==> src/rtl/regfile_pkg.sv <==
// Shared defaults, constants and the clear-engine state type for the multi-port register file.
package regfile_pkg;

    localparam int unsigned DEF_DATA_W = 32;
    localparam int unsigned DEF_ADDR_W = 5;
    localparam int unsigned ZERO_REG   = '0;

    typedef enum logic [1:0] {
        IDLE,
        CLEAR,
        DONE
    } clr_state_e;

endpackage

==> src/rtl/regfile_clr_fsm.sv <==
// Sequential clear engine: walks a pointer over entries 1..DEPTH-1, one per cycle,
// then pulses done for a single cycle before returning to idle.
module regfile_clr_fsm
    import regfile_pkg::*;
#(
    parameter int unsigned ADDR_W = DEF_ADDR_W
) (
    input  logic              clk_i,
    input  logic              rst_i,
    input  logic              clr_req_i,
    output logic              clr_stb_o,
    output logic [ADDR_W-1:0] clr_ptr_o,
    output logic              clr_busy_o,
    output logic              clr_done_o
);

    localparam int unsigned       DEPTH    = 2 ** ADDR_W;
    localparam logic [ADDR_W-1:0] FirstPtr = ADDR_W'(1);
    localparam logic [ADDR_W-1:0] LastPtr  = ADDR_W'(DEPTH - 1);

    clr_state_e        state_q, state_d;
    logic [ADDR_W-1:0] ptr_q, ptr_d;

    always_comb begin
        state_d    = state_q;
        ptr_d      = ptr_q;
        clr_stb_o  = 1'b0;
        clr_busy_o = 1'b0;
        clr_done_o = 1'b0;
        unique case (state_q)
            IDLE: begin
                if (clr_req_i) begin
                    state_d = CLEAR;
                    ptr_d   = FirstPtr;
                end
            end
            CLEAR: begin
                clr_stb_o  = 1'b1;
                clr_busy_o = 1'b1;
                // Park the pointer at 1 on the last entry so it never wraps to 0.
                if (ptr_q == LastPtr) begin
                    state_d = DONE;
                    ptr_d   = FirstPtr;
                end else begin
                    ptr_d = ptr_q + FirstPtr;
                end
            end
            DONE: begin
                clr_done_o = 1'b1;
                state_d    = IDLE;
            end
            default: state_d = IDLE;
        endcase
    end

    always_ff @(posedge clk_i or posedge rst_i) begin
        if (rst_i) begin
            state_q <= IDLE;
            ptr_q   <= FirstPtr;
        end else begin
            state_q <= state_d;
            ptr_q   <= ptr_d;
        end
    end

    assign clr_ptr_o = ptr_q;

endmodule

==> src/rtl/regfile_mp_sb.sv <==
// Multi-port register file with per-register busy scoreboard and sequential clear engine.
// Define REGFILE_BYPASS_EN to forward same-cycle writeback data onto matching read ports.
module regfile_mp_sb
    import regfile_pkg::*;
#(
    parameter int unsigned DATA_W = DEF_DATA_W,
    parameter int unsigned ADDR_W = DEF_ADDR_W,
    parameter int unsigned NUM_RD = 2
) (
    input  logic                     clk_i,
    input  logic                     rst_i,
    input  logic [NUM_RD*ADDR_W-1:0] rs_addr_i,
    output logic [NUM_RD*DATA_W-1:0] rs_data_o,
    output logic [NUM_RD-1:0]        rs_busy_o,
    input  logic [ADDR_W-1:0]        rd_addr_i,
    input  logic [DATA_W-1:0]        rd_data_i,
    input  logic                     rd_wren_i,
    input  logic                     iss_valid_i,
    input  logic [ADDR_W-1:0]        iss_addr_i,
    input  logic                     clr_req_i,
    output logic                     clr_busy_o,
    output logic                     clr_done_o
);

    localparam int unsigned       DEPTH    = 2 ** ADDR_W;
    localparam logic [ADDR_W-1:0] ZeroAddr = ADDR_W'(ZERO_REG);

    logic              clr_stb;
    logic [ADDR_W-1:0] clr_ptr;
    logic              wr_en;
    logic              iss_en;

    logic [DATA_W-1:0] regs_q [DEPTH];
    logic [DATA_W-1:0] regs_d [DEPTH];
    logic [DEPTH-1:0]  busy_q, busy_d;

    regfile_clr_fsm #(
        .ADDR_W (ADDR_W)
    ) u_clr_fsm (
        .clk_i      (clk_i),
        .rst_i      (rst_i),
        .clr_req_i  (clr_req_i),
        .clr_stb_o  (clr_stb),
        .clr_ptr_o  (clr_ptr),
        .clr_busy_o (clr_busy_o),
        .clr_done_o (clr_done_o)
    );

    assign wr_en  = rd_wren_i && (rd_addr_i != ZeroAddr) && !clr_stb;
    assign iss_en = iss_valid_i && (iss_addr_i != ZeroAddr) && !clr_stb;

    always_comb begin
        regs_d = regs_q;
        busy_d = busy_q;
        if (clr_stb) begin
            regs_d[clr_ptr] = '0;
            busy_d[clr_ptr] = 1'b0;
        end else begin
            if (wr_en) begin
                regs_d[rd_addr_i] = rd_data_i;
                busy_d[rd_addr_i] = 1'b0;
            end
            // Issue after write so a same-cycle issue to the written register keeps it busy.
            if (iss_en) begin
                busy_d[iss_addr_i] = 1'b1;
            end
        end
    end

    always_ff @(posedge clk_i or posedge rst_i) begin
        if (rst_i) begin
            for (int i = 0; i < DEPTH; i++) begin
                regs_q[i] <= '0;
            end
            busy_q <= '0;
        end else begin
            regs_q <= regs_d;
            busy_q <= busy_d;
        end
    end

    for (genvar k = 0; k < NUM_RD; k++) begin : g_rd
        logic [ADDR_W-1:0] addr;
        assign addr = rs_addr_i[k*ADDR_W +: ADDR_W];
`ifdef REGFILE_BYPASS_EN
        logic fwd;
        assign fwd = wr_en && (rd_addr_i == addr);
        assign rs_data_o[k*DATA_W +: DATA_W] = fwd ? rd_data_i : regs_q[addr];
        assign rs_busy_o[k] = fwd ? (iss_valid_i && (iss_addr_i == rd_addr_i)) : busy_q[addr];
`else
        assign rs_data_o[k*DATA_W +: DATA_W] = regs_q[addr];
        assign rs_busy_o[k] = busy_q[addr];
`endif
    end

endmodule
==> config.mk <==
export PLATFORM = asap7
export DESIGN_NAME = regfile_mp_sb
export DESIGN_NICKNAME = d
export VERILOG_FILES = /design/src/rtl/regfile_pkg.sv /design/src/rtl/regfile_clr_fsm.sv /design/src/rtl/regfile_mp_sb.sv
export SDC_FILE = /design/constraint.sdc
export NUM_CORES = 2
export LEC_CHECK = 0
export BUFFER_PORTS_ARGS = -buffer_cell BUFx2_ASAP7_75t_R
export CORE_MARGIN = 1.5
export CORE_UTILIZATION = 55
export CORNER = TC
export CTS_CLUSTER_DIAMETER = 5
export DETAILED_ROUTE_END_ITERATION = 8
export GPL_TIMING_DRIVEN = 0
export PLACE_DENSITY = 0.74
export SYNTH_ARGS = -nofsm -noshare
export SYNTH_HDL_FRONTEND = slang
export SYNTH_HIERARCHICAL = 1
export SYNTH_MINIMUM_KEEP_SIZE = 0
export SYNTH_SLANG_ARGS = --single-unit
==> constraint.sdc <==
# times in ps, capacitances in fF
create_clock -name clk_i -period 5250 [get_ports clk_i]
set_input_delay 1050 -clock clk_i [delete_from_list [all_inputs] [get_ports clk_i]]
set_output_delay 1050 -clock clk_i [all_outputs]
set_load 3 [all_outputs]
==> impl_metrics.tcl <==
set metrics [dict create \
    post_dr_wirelength_cell_um 5.372 \
    crit_path_end "rs_data_o[24]" \
    worst-r2r-cell-count 11 \
    post-place-ws_ps 2785 \
    synth_area_leaders "DFFASRHQNx1 43%, OA211x2 12%, AO22x1 9.7%" \
    worstPathArrival_ps 1433 \
    synthDominantAreaCellType "DFFASRHQNx1" \
    critical_path_class "in -> out" \
    cts_root_buffer "BUFx8" \
    synth.yosys.seq_area_share_pct 43.33 \
    row_count 151 \
    final-max-slew-violation-count 0 \
    placed_cells 8379 \
    max_cap_violations 0 \
    dr_total_vias 93120 \
    synth.ff_latch_count 1063 \
    ys_dominant_reg_cell "DFFASRHQNx1" \
    area_share_of_the_largest_cell_type_after_synthesis_pct 43.33 \
    grt_remaining_overflow 0 \
    synthDistinctLibCells 32 \
    port_buffers 119 \
    cts_buffers 157 \
    wire_length_of_the_first_global_routing_pass_um 58860 \
    setup.worst_path.end_class "output pin" \
    dr.pass1.iters 6 \
    routed-wl-m3_um 18980 \
    post_drt_via_cell_ratio 10.74 \
    drt_iter0_markers 3902 \
    fraction_of_final_layout_cells_sized_beyond_drive_strength_1_pct 27.67 \
    detail_route.wirelength.m2_um 9613 \
    rsz0062_at_grt "false" \
    share_of_the_core_filled_with_cells_pct 64.24 \
    floorplan.initialDensity_pct 55.50 \
    critPathRequiredTime_ps 4200 \
    cts_resized 0 \
    fmax_ghz 0.4027 \
    first_global_vias 72500 \
    fin_worst_hold_slack_ps 59.40 \
    critical_path.max_fanout 10 \
    weighted_congestion_reported_at_the_end_of_routability_driven_placement 0.7781 \
    clk_path_buf_depth 3 \
    max-slew-margin-rel_pct 53.73 \
    route.final.wire_length_um 46580 \
    min-delay-path-class "reg -> reg" \
    synth_area_um2 929.9 \
    design.core.area_um2 1675 \
    die_area_um2 1946 \
    postCtsSetupRepairBufs 0 \
    dieHeight_um 44.12 \
    cpMostUsedCell "BUFx2" \
    final_hold_viol_count 0 \
    grt_use_total_pct 27.23 \
    final.setup.tns_ps 0 \
    status "complete, no violations" \
    ctsHoldBuffers 0 \
    timing.rr.start "u_clr_fsm/state_q[0]" \
    final_antenna_net_count 0 \
    htree_num_levels 4 \
    tritoncts_clock_tree "built" \
    synth_cells 6800 \
    fin_worst_skew_ps 16.60 \
    start_kind "input port" \
    final_cell_mix "1,088 x INVx1, 1,063 x DFFASRHQNx1, 1,063 x TIEHIx1" \
    ir_drop_uv 444.7 \
    clk_pin_slew_worst_paths_ps 12 \
    ys_async_sr_fraction_pct 100.0 \
    cp_slowest_cell "BUFx2" \
    filler_cell_count 8694 \
    synthesis.yosys.warnings 33 \
    wl_m4_um 12310 \
    hp-start "regs_q[448]" \
    worst-r2r-setup-slack_ps 4764 \
    clk_sink_count 1063 \
    setup_viol 0 \
    post-route-min-period_ps 2483 \
    post-route-period-util_pct 47.29 \
    finalWorstSetupSlack_ps 2767 \
    finalNetCount 8217 \
    detailedPlacementHpwl_um 32520 \
    finish.cell_count_without_fillers 8671 \
    die_x_um 44.12 \
    syn2layout_area_growth_pct 15.74 \
    antenna_cells_inserted 0 \
    power_density_nw_per_um2 753.5 \
    r2r-end "regs_q[365]" \
    path_cells "BUFx2 -> BUFx2 -> BUFx2 -> BUFx2 -> OA211x2 -> OR3x1 -> AO33x2 -> AO221x1 -> BUFx2" \
    worst_skew_pair.late_latency_ps 132 \
    mostFrequentLayoutCell "INVx1" \
    syn_avg_cell_area_um2 0.1368 \
    grt_start_max_net_pins 59 \
    p_leak_nw 779.9 \
    topRoutingLayerUsed "M7" \
    max_slew.worst_pin.slew_ps 148.1 \
    critical-path-max-stage-delay_ps 58 \
    ioPinCount 125 \
    drc 0 \
    crit_path_launch "rs_addr_i[2]" \
]
-- registers in the layout, summed over array words and instances, names as in the netlist --
name / count
u_clr_fsm/clr_ptr_o: 5
regs_q: 1024
busy_q: 32
u_clr_fsm/state_q: 2
-- per-stage QoR --
step	instance area (um2)	power, mW
finish	1076	0.8109
global route	1076	0.8138
CTS	1076	0.7919
detailed placement	1005	0.4120
global placement	996.0	0.4099
floorplan	976.3	0.3598
-- report_power, final --
group / switching (mW) / internal, mW / leakage, nW
sequential: 0.0265 / 0.196 / 151
clock: 0.140 / 0.247 / 104
combinational: 0.128 / 0.0725 / 525
-- critical path: cells and delay by family --
family,cells,cell delay [ps]
and+or+nand+nor,1,33
buffers and inverters,5,187
AOI/OAI and AO/OA,3,149
-- layer usage --
layer,up-vias,track usage (%)
M2,47320,47.73
M1,25890,-
M7,-,0.6112
M5,708,16.05
M6,53,1.097
M3,15310,47.61
M4,3835,24.64
-- synth_stat cells (2+ instances only) --
cell type    instances
OR5x1                4
OA211x2            989
TIEHIx1              2
AND2x2              34
BUFx12f             11
AND3x1              28
NOR2x1             112
OA22x2               8
BUFx6f               3
OR4x1              141
BUFx4f               2
DFFASRHQNx1       1063
OAI22x1              7
AND4x1               8
OR3x1              254
AO222x2              6
AOI22x1             10
BUFx2              663
INVx1             1089
AO33x2              57
NAND2x1           1015
AO22x1             690
AOI21x1             35
AO32x1             301
OA21x2              34
BUFx3               52
AO21x1             121
AO221x1             57
-- layout make-up --
type / instances / area (um2) / share of cell area, %
Multi-Input combinational cell: 3914 / 422.7 / 39.28
Sequential cell: 1063 / 403.0 / 37.44
Clock buffer: 217 / 59.89 / 5.565
Buffer: 731 / 56.44 / 5.244
Inverter: 1090 / 47.73 / 4.435
Tie cell: 1063 / 46.50 / 4.320
Timing Repair Buffer: 140 / 17.74 / 1.649
Clock inverter: 75 / 11.26 / 1.046
Tap cell: 378 / 11.02 / 1.024
-- worst min-delay path by stage --
stage                              end  depth (start not counted)
after floorplan            regs_q[448]                          1
after global placement     regs_q[448]                          1
after detailed placement   regs_q[479]                          1
after CTS                  regs_q[479]                          1
after global routing      regs_q[1013]                          1
final                      regs_q[448]                          1
-- logic make-up after synthesis --
family	count (synthesis)	share of synthesized area (%)
compound gates	2316	30.17
buf+inv	1821	11.20
simple gates	1598	15.29
flops	1063	43.33
other cells	2	0.009407
Power figures use the tool's default switching activity.
